`src/rtl/phy_rx_sync_pkg.sv`:
```
// Shared constants, state encoding and packer request type for the PHY receive front end.
package phy_rx_sync_pkg;

    localparam logic [7:0] COM_SYM     = 8'hBC;
    localparam int         COM_CNT_DEF = 4;

    typedef enum logic [1:0] {
        ST_HUNT   = 2'd0,
        ST_ALIGN  = 2'd1,
        ST_ACTIVE = 2'd2
    } rx_state_e;

    // One aligned byte handed from the framer to the word packer.
    typedef struct packed {
        logic       stb;
        logic       clr;
        logic [7:0] data;
    } rx_byte_t;

endpackage

```
`src/rtl/rx_word_packer.sv`:
```
// Packs aligned data bytes MSB-slot-first into 32-bit words; an idle byte drops any partial word.
module rx_word_packer
    import phy_rx_sync_pkg::*;
(
    input  logic        clk_i,
    input  logic        rst_ni,
    input  rx_byte_t    byte_i,
    output logic [31:0] data_o,
    output logic        valid_o
);

    logic [1:0]  idx_q,   idx_d;
    logic [23:0] word_q,  word_d;
    logic [31:0] data_q,  data_d;
    logic        valid_q, valid_d;

    always_comb begin
        idx_d   = idx_q;
        word_d  = word_q;
        data_d  = data_q;
        valid_d = 1'b0;
        if (byte_i.clr) begin
            idx_d = 2'd0;
        end else if (byte_i.stb) begin
            case (idx_q)
                2'd0: word_d[23:16] = byte_i.data;
                2'd1: word_d[15:8]  = byte_i.data;
                2'd2: word_d[7:0]   = byte_i.data;
                default: begin
                    data_d  = {word_q, byte_i.data};
                    valid_d = 1'b1;
                end
            endcase
            idx_d = idx_q + 2'd1;
        end
    end

    always_ff @(posedge clk_i or negedge rst_ni) begin
        if (!rst_ni) begin
            idx_q   <= 2'd0;
            word_q  <= 24'd0;
            data_q  <= 32'd0;
            valid_q <= 1'b0;
        end else begin
            idx_q   <= idx_d;
            word_q  <= word_d;
            data_q  <= data_d;
            valid_q <= valid_d;
        end
    end

    assign data_o  = data_q;
    assign valid_o = valid_q;

endmodule

```
`src/rtl/phy_rx_sync.sv`:
```
// Serial receive framer: hunts for COM byte alignment, locks after COM_COUNT aligned COMs, then packs data.
module phy_rx_sync
    import phy_rx_sync_pkg::*;
#(
    parameter logic [7:0] COM_SYMBOL = COM_SYM,
    parameter int         COM_COUNT  = COM_CNT_DEF
) (
    input  logic        clk_32f,
    input  logic        reset,
    input  logic        serial_in,
    output logic [31:0] data_out,
    output logic        valid_out,
    output logic        active
);

    rx_state_e  state_q,   state_d;
    logic [7:0] sr_q;
    logic [2:0] bit_cnt_q, bit_cnt_d;
    logic [3:0] com_cnt_q, com_cnt_d;
    logic       active_q,  active_d;
    logic [7:0] cand;
    logic       is_com, boundary;
    rx_byte_t   pk_byte;

    assign cand     = {sr_q[6:0], serial_in};
    assign is_com   = (cand == COM_SYMBOL);
    assign boundary = (bit_cnt_q == 3'd7);

    always_comb begin
        state_d   = state_q;
        bit_cnt_d = bit_cnt_q + 3'd1;
        com_cnt_d = com_cnt_q;
        active_d  = active_q;
        case (state_q)
            // Bit-granular search; the matching edge becomes the byte phase reference.
            ST_HUNT: begin
                if (is_com) begin
                    bit_cnt_d = 3'd0;
                    com_cnt_d = 4'd1;
                    state_d   = ST_ALIGN;
                end
            end
            ST_ALIGN: begin
                if (boundary) begin
                    if (is_com) begin
                        com_cnt_d = com_cnt_q + 4'd1;
                        if (com_cnt_d == 4'(COM_COUNT)) begin
                            state_d  = ST_ACTIVE;
                            active_d = 1'b1;
                        end
                    end else begin
                        com_cnt_d = 4'd0;
                        state_d   = ST_HUNT;
                    end
                end
            end
            ST_ACTIVE: ;
            default: state_d = ST_HUNT;
        endcase
    end

    always_ff @(posedge clk_32f or negedge reset) begin
        if (!reset) begin
            state_q   <= ST_HUNT;
            sr_q      <= 8'd0;
            bit_cnt_q <= 3'd0;
            com_cnt_q <= 4'd0;
            active_q  <= 1'b0;
        end else begin
            state_q   <= state_d;
            sr_q      <= cand;
            bit_cnt_q <= bit_cnt_d;
            com_cnt_q <= com_cnt_d;
            active_q  <= active_d;
        end
    end

    always_comb begin
        pk_byte.data = cand;
        pk_byte.stb  = (state_q == ST_ACTIVE) && boundary && !is_com;
        pk_byte.clr  = (state_q == ST_ACTIVE) && boundary && is_com;
    end

    rx_word_packer u_packer (
        .clk_i   (clk_32f),
        .rst_ni  (reset),
        .byte_i  (pk_byte),
        .data_o  (data_out),
        .valid_o (valid_out)
    );

    assign active = active_q;

endmodule
```
`config.mk`:
```
export PLATFORM = asap7
export DESIGN_NAME = phy_rx_sync
export DESIGN_NICKNAME = d
export VERILOG_FILES = /design/src/rtl/phy_rx_sync_pkg.sv /design/src/rtl/rx_word_packer.sv /design/src/rtl/phy_rx_sync.sv
export SDC_FILE = /design/constraint.sdc
export NUM_CORES = 1
export LEC_CHECK = 0
export BUFFER_PORTS_ARGS = -buffer_cell BUFx4_ASAP7_75t_R
export CAP_MARGIN = 20
export CORE_ASPECT_RATIO = 0.8
export CORE_MARGIN = 1
export CORE_UTILIZATION = 25
export CORNER = TC
export DETAILED_ROUTE_END_ITERATION = 8
export PLACE_DENSITY_LB_ADDON = 0.3
export SLEW_MARGIN = 30
export SYNTH_ARGS = -nofsm -noshare
export SYNTH_HDL_FRONTEND = slang
export SYNTH_HIERARCHICAL = 1
export SYNTH_MINIMUM_KEEP_SIZE = 0
export SYNTH_SLANG_ARGS = --single-unit
```
`constraint.sdc`:
```
# times in ps, capacitances in fF
create_clock -name clk_32f -period 290 [get_ports clk_32f]
set_input_delay 29 -clock clk_32f [delete_from_list [all_inputs] [get_ports clk_32f]]
set_output_delay 29 -clock clk_32f [all_outputs]
set_load 1 [all_outputs]
```
==> metrics.md, run 1 <==
| Metric | Value |
|---|---|
| Instance count of the mapped netlist | `343` |
| NumNets Final | `480` |
| Die width | `18.2 um` |
| Buffers from clock root to sink, at most | `2` |
| Slowest-stage cell, CP | `DFFASRHQNx1_ASAP7_75t_R` |
| Via count of the first global-routing pass | `3,504` |
| Initial cell density of the core | `25.6%` |
| Wire length of the first global-routing pass | `1810 um` |
| Max Slew Vio Count | `0` |
| Clock Skew | `4.40 ps` |
| Maximum level of the CTS H-tree | `3` |
| Fraction of layout instances using a drive strength above 1 | `32.0%` |
| Max incr delay on CP | `65 ps` |
| DR vias/cell | `6.77` |
| Endpoints failing setup | `50` |
| Sum of net half-perimeters after detailed placement | `771 um` |
| Antenna diode count | `0` |
| Start of the worst register-to-register path | `sr_q[3]` |
| Layout Area Growth over Synthesis | `25.7%` |
| Sequential-to-total area share from yosys stat | `55.1%` |
| Final standard cell utilization of the core | `32.2%` |
| CP Max Fanout | `13` |
| Worst setup path class | `flip-flop to flip-flop` |
| Max Clock Freq | `3350 MHz` |
| Power after layout | `0.000476 W` |
| Post-detailed-routing wire length | `1140 um` |
| Netlist area before placement | `52.3 um^2` |
| Top delay family on crit path | `simple AND/OR/NAND/NOR gates` |
| Pre-CTS worst setup slack | `-15.8 ps` |
| Area of the placeable core | `204 um^2` |
| Routed wirelength normalized by instance count | `1.98 um` |
| Vias post-DR | `3,890` |
| Number of warnings printed during yosys synthesis | `33` |
| Post-DRT Antenna Nets | `0` |
| Gp weighted congestion | `0.543` |
| Maximum number of pins on one net before global-route repair | `77` |
| Buf/Inv on CP | `3` |
| Leakage power figure | `54.7 nW` |
| Maximum capacitance violations | `0` |
| Iter 0 DRT Violations | `109` |
| Clock-pin slew on the worst setup and hold paths | `23 ps` |
| Type of the tightest min-delay check | `input pin to asynchronous set/reset pin` |
| Reg2reg setup slack | `-8 ps` |
| Cell variety after synth | `33` |
| Critical Path Start | `sr_q[3]` |
| Number of clock buffers inserted by TritonCTS | `9` |
| Total congestion overflow after global routing | `0` |
| Final count of hold timing violations | `0` |
| Overall die height | `14.9 um` |
| Final critical delay including setup and external delays | `298 ps` |
| Clock tree root driver cell | `BUFx4_ASAP7_75t_R` |
| Total global routing track utilization | `5.26%` |
| Most used flip-flop cell after synthesis | `DFFASRHQNx1_ASAP7_75t_R` |
| CTS tree | `done` |
| Count of unresolved DRC violations after routing | `0` |
| First-pass iteration count of the detailed router | `4` |
| Fraction of registers with async set/reset | `100%` |
| Final setup margin | `-8.07 ps` |
| Setup crit start kind | `flip-flop` |
| Cell repeated most along the worst path | `AND4x2_ASAP7_75t_R` |
| Sum of negative setup slack | `-182 ps` |
| Status | `finished, violations left` |
| Worst-Margin Slew | `235 ps` |
| I/O pin total | `37` |
| Post-synthesis sequential element count | `76` |
| Average footprint of a synthesized cell | `0.152 um^2` |
| Violated checks | `setup timing` |
| Setup repair after global routing missed its margin | `yes` |
| Row Count | `47` |
| Die footprint | `271 um^2` |
| Number of buffers inserted by port buffering | `36` |
| Clk sink count | `76` |
| Peak supply drop | `2.27 mV` |
| Clock Latency Late Sink | `65 ps` |
| Cells traversed along the worst timing path | `INVx2 -> AND4x2 -> BUFx6f -> NAND2x2 -> AND4x2 -> BUFx3 -> AND5x1 -> AO21x1` |
| Cell area power density | `7250 nW/um^2` |
| Critical path required time | `336 ps` |
| Category of the worst setup path capture point | `flip-flop` |
| Worst slew margin | `26.5%` |
| Arrival @ worst endpoint | `344 ps` |
| Fillers | `940` |
| Share of the clock period used by the worst path after layout | `103%` |
[cells in the mapped netlist (all sizes together), types with 2 or more instances]
master	n	share of area (%)
NAND2	3	0.50
NOR2	3	0.50
AO21	26	4.4
DFFASRHQN	76	55
AND5	28	6.2
AND3	3	0.50
AND2	3	0.50
OR5	32	7.1
AND4	7	1.5
BUF	27	4.7
OA21	35	6.8
AO221	3	0.92
INV	76	6.7
OR4	5	1.0
OR3	5	0.84
TIEHI	2	0.17
[sequential cells by signal (all words and copies together), names as in the netlist]
register	count
u_packer/word_q	24
state_q	2
u_packer/idx_q	2
com_cnt_q	4
sr_q	7
u_packer/valid_o	1
bit_cnt_q	3
active	1
u_packer/data_o	32
[layer usage]
layer / share of wire (%) / vias up / wire [um] / track usage, %
M5: 1.8 / 0 / 21 / 1.38
M3: 46 / 205 / 521 / 9.34
M1: - / 1412 / - / -
M6: 0 / 0 / 0 / 0
M7: 0 / - / 0 / 0
M4: 8.1 / 34 / 92 / 1.98
M2: 44 / 2239 / 501 / 13.3
[logic make-up after synthesis]
family	Yosys count	synth area share, %
buffers and inverters	103	11.4
and+or+nand+nor	90	19.0
DFF	76	55.1
AOI/OAI and AO/OA	70	13.7
xor gates and xnor gates	2	0.613
other	2	0.167
[stage by stage]
stage          std cells  cell area [um^2]  hold slack [ps]
2_1_floorplan        417              55.6             7.84
3_3_place_gp         555              63.2             67.7
3_5_place_dp         555              63.2             67.8
4_1_cts              572              65.3             11.7
5_1_grt              575              65.7             10.9
6_report             575              65.7             1.52
[worst paths after layout]
kind | end | depth (start not counted)
setup / recovery | u_packer/word_q[7] | 8
hold / removal | u_packer/data_o[0] | 2
setup reg to reg | u_packer/word_q[7] | 8
hold reg to reg | active | 2
max in group asynchronous | sr_q[4] | 2
min in group clk_32f | sr_q[0] | 3
[worst reg2reg max path, stage by stage (launching register included)]
cell and delay [ps]:
DFFASRHQNx1_ASAP7_75t_R 65, INVx2_ASAP7_75t_R 11, AND4x2_ASAP7_75t_R 22, BUFx6f_ASAP7_75t_R 19, NAND2x2_ASAP7_75t_R 10, AND4x2_ASAP7_75t_R 49
BUFx3_ASAP7_75t_R 35, AND5x1_ASAP7_75t_R 48, AO21x1_ASAP7_75t_R 21
[repair_timing]
action,in CTS,in global routing
setup endpoints to repair,56,56
setup buffers,0,3
gates cloned,0,0
pin swaps,5,2
endpoints found under the hold margin,11,0
resized for setup,3,4
hold buffers,2,0
[power breakdown]
group	total [W]	internal (W)	switching (W)
sequential	0.000196	0.000190	0.00000624
combinational	0.0000649	0.0000284	0.0000364
clock	0.000215	0.000114	0.000101
total	0.000476	0.000332	0.000144
[final cells by class]
type                    count  area (um^2)  area share, %
flip-flops and latches     76         28.8           43.9
inverters                  76         3.53           5.37
well taps                  94         2.74           4.17
clock buffers              15         1.82           2.77
repair buffers             76         7.79           11.9
multi-input cells         162         17.7           26.9
tie cells                  76         3.32           5.06
[layout by cell type (no fill, tap or decap), drive strengths merged, types with 5 or more instances in the layout]
cell type / netlist / final
OR4: 5 / 5
INV: 76 / 76
OR3: 5 / 5
AND4: 7 / 7
DFFASRHQN: 76 / 76
BUF: 27 / 91
OA21: 35 / 35
TIEHI: 2 / 76
AO21: 26 / 26
AND5: 28 / 28
OR5: 32 / 32
Note: power is estimated with default switching activity, not from simulation.
==> run 2, diff against run 1 <==
PLACE_DENSITY_LB_ADDON = 0.12   (was 0.3)
==> metrics.md, run 2 (same netlist as run 1, synthesis figures left out) <==
| Metric | Value |
|---|---|
| Row Count | `47 (unchanged)` |
| Routed wirelength normalized by instance count | `2.09 um (+5.9%)` |
| Wire length of the first global-routing pass | `1880 um (+3.9%)` |
| Clock tree root driver cell | `BUFx4_ASAP7_75t_R` |
| Start of the worst register-to-register path | `sr_q[6]` |
| CP Max Fanout | `12 (-1)` |
| NumNets Final | `475 (-1.0%)` |
| Final count of hold timing violations | `0 (unchanged)` |
| # placed instances | `551 (-0.72%)` |
| Critical Path Start | `sr_q[6]` |
| I/O pin total | `37 (unchanged)` |
| Via count of the first global-routing pass | `3,432 (-2.1%)` |
| Layout Area Growth over Synthesis | `24.6%` |
| Vias post-DR | `3,826 (-1.6%)` |
| Leakage power figure | `53.6 nW (-2.2%)` |
| Fillers | `945 (+0.53%)` |
| Detailed-routed wire length on M4 | `101 um (+9.8%)` |
| Instance area after placement | `62.6 um^2 (-0.92%)` |
| Max FFs per register | `32 (unchanged)` |
| Setup repair after global routing missed its margin | `yes` |
| Share of the clock period used by the worst path after layout | `100% (-2.4 points)` |
| Post-DRT Antenna Nets | `0 (unchanged)` |
| Count of unresolved DRC violations after routing | `0 (unchanged)` |
| Total congestion overflow after global routing | `0 (unchanged)` |
| Arrival @ worst endpoint | `338 ps (-6 ps)` |
| Sum of net half-perimeters after detailed placement | `780 um (+1.1%)` |
| Number of buffers inserted by port buffering | `36 (unchanged)` |
| Worst setup path class | `flip-flop to flip-flop` |
| Total global routing track utilization | `5.54% (+0.28 points)` |
| Antenna diode count | `0 (unchanged)` |
| Sum of negative setup slack | `-6.84 ps (+175 ps)` |
| Gp weighted congestion | `0.532 (-2.0%)` |
| Area of the placeable core | `204 um^2 (unchanged)` |
| Worst slew margin | `34.7% (+8.3 points)` |
| First-pass iteration count of the detailed router | `4 (unchanged)` |
| Clock Skew | `4.68 ps (+0.283 ps)` |
| Category of the worst setup path capture point | `flip-flop` |
| Iter 0 DRT Violations | `44 (-60%)` |
| Die footprint | `271 um^2 (unchanged)` |
| M3 layer wire length in the routed design | `547 um (+5.0%)` |
| CTS tree | `done` |
| Clock-pin slew on the worst setup and hold paths | `26 ps (+3 ps)` |
| Max Slew Vio Count | `0 (unchanged)` |
| Die width | `18.2 um (unchanged)` |
| Post-detailed-routing wire length | `1200 um (+5.2%)` |
| Post-route cell area | `65.1 um^2 (-0.87%)` |
| Fraction of layout instances using a drive strength above 1 | `31.4% (-0.57 points)` |
| Initial cell density of the core | `25.6% (unchanged)` |
| Maximum number of pins on one net before global-route repair | `77 (unchanged)` |
| Final setup margin | `-1.17 ps (+6.90 ps)` |
| Final critical delay including setup and external delays | `291 ps (-6.90 ps)` |
| Power after layout | `0.000467 W (-1.8%)` |
| Worst-Margin Slew | `209 ps (-26.5 ps)` |
| Max Clock Freq | `3430 MHz (+2.4%)` |
| WL M2 | `529 um (+5.6%)` |
| Violated checks | `setup timing` |
| Number of clock buffers inserted by TritonCTS | `9 (unchanged)` |
| Maximum capacitance violations | `0 (unchanged)` |
| Overall die height | `14.9 um (unchanged)` |
| Cell area power density | `7180 nW/um^2 (-0.98%)` |
| Maximum level of the CTS H-tree | `3 (unchanged)` |
| Type of the tightest min-delay check | `input pin to asynchronous set/reset pin` |
| Clk sink count | `76 (unchanged)` |
| Most used cells in the layout excluding fill and tap cells | `DFFASRHQNx1_ASAP7_75t_R, TIEHIx1_ASAP7_75t_R, INVx1_ASAP7_75t_R` |
| Peak supply drop | `2.06 mV (-9.2%)` |
| Post-route insts no fill | `571 (-0.70%)` |
| Buffers from clock root to sink, at most | `2 (unchanged)` |
| Endpoints failing setup | `8 (-84%)` |
| Clock Latency Late Sink | `65 ps (about the same)` |
| DR vias/cell | `6.70 (-0.96%)` |
| Setup crit start kind | `flip-flop` |
| Total area of sequential cells | `28.8 um^2 (unchanged)` |
| Status | `finished, violations left` |
| Multi-input gate area in the final layout | `17.7 um^2 (unchanged)` |
| Critical path required time | `337 ps (about the same)` |
run 2: changes by cell type in the layout (fill, tap and decap cells not counted):
| cell | before | now |
|---|---|---|
| BUFx6f_ASAP7_75t_R | 11 | 10 |
| INVx5_ASAP7_75t_R | 0 | 1 |
| BUFx8_ASAP7_75t_R | 2 | 0 |
| BUFx2_ASAP7_75t_R | 4 | 2 |
| BUFx3_ASAP7_75t_R | 27 | 22 |
| INVx3_ASAP7_75t_R | 0 | 4 |
| BUFx4f_ASAP7_75t_R | 0 | 1 |
run 2: repair_timing:
| item | in CTS | in global routing |
|---|---|---|
| resized for setup | 7 | 9 |
| hold buffers | 2 | 0 |
| endpoints found under the hold margin | 8 | 0 |
| setup buffers | 0 | 1 |
| cloned | 0 | 1 |
| setup endpoints to repair | 49 | 52 |
| pin swaps | 0 | 17 |
run 2: per-stage QoR:
stage | util (%) | setup WS (ps) | hold slack, ps
finish | 31.9 | -1.17 | 6.43
global route | 31.9 | -5.47 | 7.27
CTS | 31.7 | 2.24 | 8.83
detailed placement | 30.7 | -14.3 | 67.4
global placement | 30.7 | -11.3 | 68.0
floorplan | - | -3.97 | 7.84
run 2: final cells by class:
type	count	area share, %
clock inverters	5	0.604
tie cells	76	5.10
clock buffers	11	2.04
inverters	76	5.42
multi-input cells	162	27.2
flip-flops and latches	76	44.2
well taps	94	4.21
repair buffers	71	11.2
run 2: report_power, final:
| part | switching, W | internal [W] |
|---|---|---|
| Sequential | 0.00000630 | 0.000190 |
| Combinational | 0.0000366 | 0.0000279 |
| Clock | 0.000115 | 0.0000923 |
| Total | 0.000158 | 0.000310 |
run 2: routing by layer:
layer | global-route usage, % | up-vias | part of all wire (%)
M7 | 0 | - | 0
M6 | 0 | 0 | 0
M5 | 1.08 | 0 | 1.5
M4 | 2.41 | 25 | 8.4
M3 | 10.0 | 195 | 46
M2 | 13.8 | 2203 | 44
M1 | - | 1403 | -
run 2: path summary, 6_finish.rpt:
check	end	cells after the start	slack, ps
worst min-delay path	bit_cnt_q[2]	2	6
worst min register to register	sr_q[6]	1	66
worst max-delay path	u_packer/data_o[27]	7	-1
max in group asynchronous	u_packer/data_o[25]	2	226
worst max register to register	u_packer/data_o[27]	7	-1
min in group clk_32f	sr_q[0]	3	11
run 2: worst max-delay path, cell delays in order (launching register included):
cell and delay (ps):
DFFASRHQNx1_ASAP7_75t_R 66, INVx2_ASAP7_75t_R 11, AND4x2_ASAP7_75t_R 25, NAND2x2_ASAP7_75t_R 15, AND4x2_ASAP7_75t_R 49, AND4x2_ASAP7_75t_R 51
BUFx6f_ASAP7_75t_R 26, OA21x2_ASAP7_75t_R 24
==> run 3, diff against run 2 <==
ABC_AREA = 1   (was default)
==> metrics.md, run 3 <==
| Metric | Value |
|---|---|
| Category of the worst setup path capture point | `flip-flop` |
| Peak supply drop | `2.07 mV (+0.80%)` |
| Buffers from clock root to sink, at most | `2 (unchanged)` |
| Arrival @ worst endpoint | `338 ps (about the same)` |
| Reg2reg setup slack | `0.9 ps (+2 ps)` |
| Slowest-stage cell, CP | `DFFASRHQNx1_ASAP7_75t_R` |
| Post-detailed-routing wire length | `1230 um (+3.2%)` |
| Average footprint of a synthesized cell | `0.155 um^2 (+1.4%)` |
| Post-synthesis sequential element count | `76 (unchanged)` |
| Pre-CTS worst setup slack | `-1.44 ps (+12.8 ps)` |
| Final setup margin | `0.898 ps (+2.07 ps)` |
| Initial cell density of the core | `25.5% (-0.13 points)` |
| Clock tree root driver cell | `BUFx4_ASAP7_75t_R` |
| Setup crit start kind | `flip-flop` |
| Buf/Inv on CP | `2 (unchanged)` |
| Detailed-routed wire length on M4 | `55 um (-46%)` |
| Maximum capacitance violations | `0 (unchanged)` |
| Sum of net half-perimeters after detailed placement | `823 um (+5.5%)` |
| Die footprint | `334 um^2 (+23%)` |
| Routed wirelength normalized by instance count | `1.84 um (-12%)` |
| CP Max Fanout | `29 (+17)` |
| Total global routing track utilization | `4.73% (-0.81 points)` |
| Fraction of registers with async set/reset | `100% (unchanged)` |
| Worst-case reg-to-reg path depth | `9 (+2)` |
| DR vias/cell | `5.67 (-15%)` |
| Status | `complete, no violations` |
| Most used cells in the layout excluding fill and tap cells | `DFFASRHQNx1_ASAP7_75t_R, TIEHIx1_ASAP7_75t_R, INVx1_ASAP7_75t_R` |
| Clock Skew | `4.53 ps (-0.153 ps)` |
| Max Slew Vio Count | `0 (unchanged)` |
| Instance area after placement | `76.9 um^2 (+23%)` |
| Top delay family on crit path | `simple AND/OR/NAND/NOR gates` |
| Cells traversed along the worst timing path | `NOR2x1 -> NAND2x1 -> OR3x2 -> NOR2x2 -> INVx2 -> NOR2x2 -> BUFx24 -> NAND3x1 -> NAND2x2` |
| Cell area power density | `7890 nW/um^2 (+10%)` |
| Max incr delay on CP | `67 ps (about the same)` |
| Vias post-DR | `3,805 (-0.55%)` |
| Worst setup path class | `flip-flop to flip-flop` |
| Row Count | `53 (+13%)` |
| Post-DRT Antenna Nets | `0 (unchanged)` |
| Clock Latency Late Sink | `65 ps (about the same)` |
| Total area of sequential cells | `28.8 um^2 (unchanged)` |
| Setup repair after global routing missed its margin | `yes` |
| Critical path required time | `339 ps (about the same)` |
| Number of warnings printed during yosys synthesis | `33 (unchanged)` |
| Total congestion overflow after global routing | `0 (unchanged)` |
| NumNets Final | `563 (+19%)` |
| Cell variety after synth | `25 (-24%)` |
| Die width | `20.2 um (+11%)` |
| Post-route cell area | `80.5 um^2 (+24%)` |
| Main area contributors after synthesis | `DFFASRHQNx1_ASAP7_75t_R, NAND3x1_ASAP7_75t_R, OAI21x1_ASAP7_75t_R` |
| Cell type with the largest total area after synthesis | `DFFASRHQNx1_ASAP7_75t_R` |
| Type of the tightest min-delay check | `input pin to asynchronous set/reset pin` |
| Leakage power figure | `57.4 nW (+7.3%)` |
| Sequential-to-total area share from yosys stat | `43.6% (-12 points)` |
| Start of the worst register-to-register path | `bit_cnt_q[1]` |
| Most used flip-flop cell after synthesis | `DFFASRHQNx1_ASAP7_75t_R` |
| Gp weighted congestion | `0.508 (-4.6%)` |
| Count of unresolved DRC violations after routing | `0 (unchanged)` |
| Final count of hold timing violations | `0 (unchanged)` |
| Cell with the most instances after synthesis | `DFFASRHQNx1_ASAP7_75t_R` |
| Number of buffers inserted by post-CTS setup repair | `0 (unchanged)` |
| Max Clock Freq | `3460 MHz (+0.71%)` |
| WL M2 | `573 um (+8.3%)` |
| First-pass iteration count of the detailed router | `4 (unchanged)` |
| Via count of the first global-routing pass | `3,616 (+5.4%)` |
| Max FFs per register | `32 (unchanged)` |
| Fraction of layout instances using a drive strength above 1 | `26.7% (-4.7 points)` |
| End of the worst register-to-register path | `u_packer/data_o[4]` |
| Clock-pin slew on the worst setup and hold paths | `26 ps (about the same)` |
| Maximum number of pins on one net before global-route repair | `77 (unchanged)` |
| Clk sink count | `76 (unchanged)` |
| Netlist area before placement | `66.1 um^2 (+26%)` |
| Worst-Margin Slew | `108 ps (-101 ps)` |
| Cell repeated most along the worst path | `NOR2x2_ASAP7_75t_R` |
| M3 layer wire length in the routed design | `580 um (+6.0%)` |
| Fillers | `1,209 (+28%)` |
| Capture point of the worst path | `u_packer/data_o[4]` |
| CTS tree | `done` |
| Leading cell types by count after synthesis | `DFFASRHQNx1_ASAP7_75t_R, INVx1_ASAP7_75t_R, OAI21x1_ASAP7_75t_R` |
| Number of clock buffers inserted by TritonCTS | `9 (unchanged)` |
| Number of cells on the critical path | `9 (+2)` |
| Share of the clock period used by the worst path after layout | `99.7% (-0.71 points)` |
| Iter 0 DRT Violations | `37 (-16%)` |
| Area share of the largest cell type after synthesis | `43.6% (-12 points)` |
| Final critical delay including setup and external delays | `289 ps (-2.07 ps)` |
| Overall die height | `16.5 um (+11%)` |
| Maximum level of the CTS H-tree | `3 (unchanged)` |
| Wire length of the first global-routing pass | `1980 um (+5.3%)` |
| Tightest hold margin | `14.5 ps (+8.11 ps)` |
| I/O pin total | `37 (unchanged)` |
| Worst slew margin | `66.2% (+31 points)` |
| Instance count of the mapped netlist | `428 (+25%)` |
| Antenna diode count | `0 (unchanged)` |
| Critical Path Start | `bit_cnt_q[1]` |
| Multi-input gate area in the final layout | `31.3 um^2 (+77%)` |
| Number of buffers inserted by port buffering | `36 (unchanged)` |
| Area of the placeable core | `260 um^2 (+27%)` |
| Layout Area Growth over Synthesis | `21.7%` |
| Endpoints failing setup | `0 (-8)` |
## run 3: cell types whose count changed after synthesis, sizes merged, moves of 7 or more
cell   change
AO21      -25
NOR2      +18
OAI21     +63
INV        +7
AND5      -28
OR5       -32
AND4       -7
NAND2     +80
NAND3     +59
OA21      -34
## run 3: timing repair
| item | CTS | global route |
|---|---|---|
| pin swaps | 0 | 5 |
| resized for setup | 1 | 6 |
| setup endpoints to repair | 10 | 53 |
| hold buffers | 2 | 2 |
| cloned | 0 | 0 |
| endpoints found under the hold margin | 2 | 18 |
## run 3: kinds of logic after synthesis
group | after synthesis | share of synthesized area [%]
compound gates | 70 | 12.3
xor+xnor | 3 | 0.728
buf+inv | 104 | 9.99
flops | 76 | 43.6
other cells | 2 | 0.132
simple gates | 173 | 33.3
## run 3: per-layer routing
metal / part of all wire (%) / track usage (%)
M3: 47 / 8.80
M6: 0 / 0
M4: 4.5 / 1.61
M5: 1.9 / 1.10
M7: 0 / 0
M2: 46 / 11.7
## run 3: how the worst min path moves through the flow
stage / startpoint / endpoint / slack, ps
after floorplan: reset / active / 8
after global placement: u_packer/data_o[30] / u_packer/data_o[30] / 66
after detailed placement: u_packer/data_o[27] / u_packer/data_o[27] / 67
after CTS: reset / u_packer/data_o[27] / 15
after global routing: reset / u_packer/data_o[27] / 12
final: reset / u_packer/data_o[27] / 15
## run 3: metrics by stage
step                utilization, %  TNS [ps]  std cells  total power (W)
finish                        31.0         0        671         0.000635
global route                  31.0      -400        671         0.000663
CTS                           30.5         0        667         0.000641
detailed placement            29.6     -8.09        649         0.000423
global placement              29.6    -0.793        649         0.000422
floorplan                        -      -355        502         0.000388
## run 3: worst reg2reg max path, stage delays in order (launching register included)
cell,delay [ps]
DFFASRHQNx1_ASAP7_75t_R,67
NOR2x1_ASAP7_75t_R,20
NAND2x1_ASAP7_75t_R,14
OR3x2_ASAP7_75t_R,42
NOR2x2_ASAP7_75t_R,15
INVx2_ASAP7_75t_R,10
NOR2x2_ASAP7_75t_R,17
BUFx24_ASAP7_75t_R,33
NAND3x1_ASAP7_75t_R,40
NAND2x2_ASAP7_75t_R,14
## run 3: area by class of cell
| class | count | share of cell area (%) |
|---|---|---|
| clock inverters | 4 | 0.688 |
| multi-input cells | 246 | 38.9 |
| flip-flops and latches | 76 | 35.8 |
| inverters | 83 | 4.85 |
| clock buffers | 12 | 1.83 |
| well taps | 106 | 3.84 |
| repair buffers | 68 | 10.0 |
| tie cells | 76 | 4.13 |
## run 3: where the power goes
| group | internal (W) | leakage [nW] | switching [W] |
|---|---|---|---|
| registers | 0.000263 | 13.1 | 0.00000879 |
| clock network | 0.000100 | 2.26 | 0.000117 |
| logic | 0.0000512 | 42.1 | 0.0000949 |
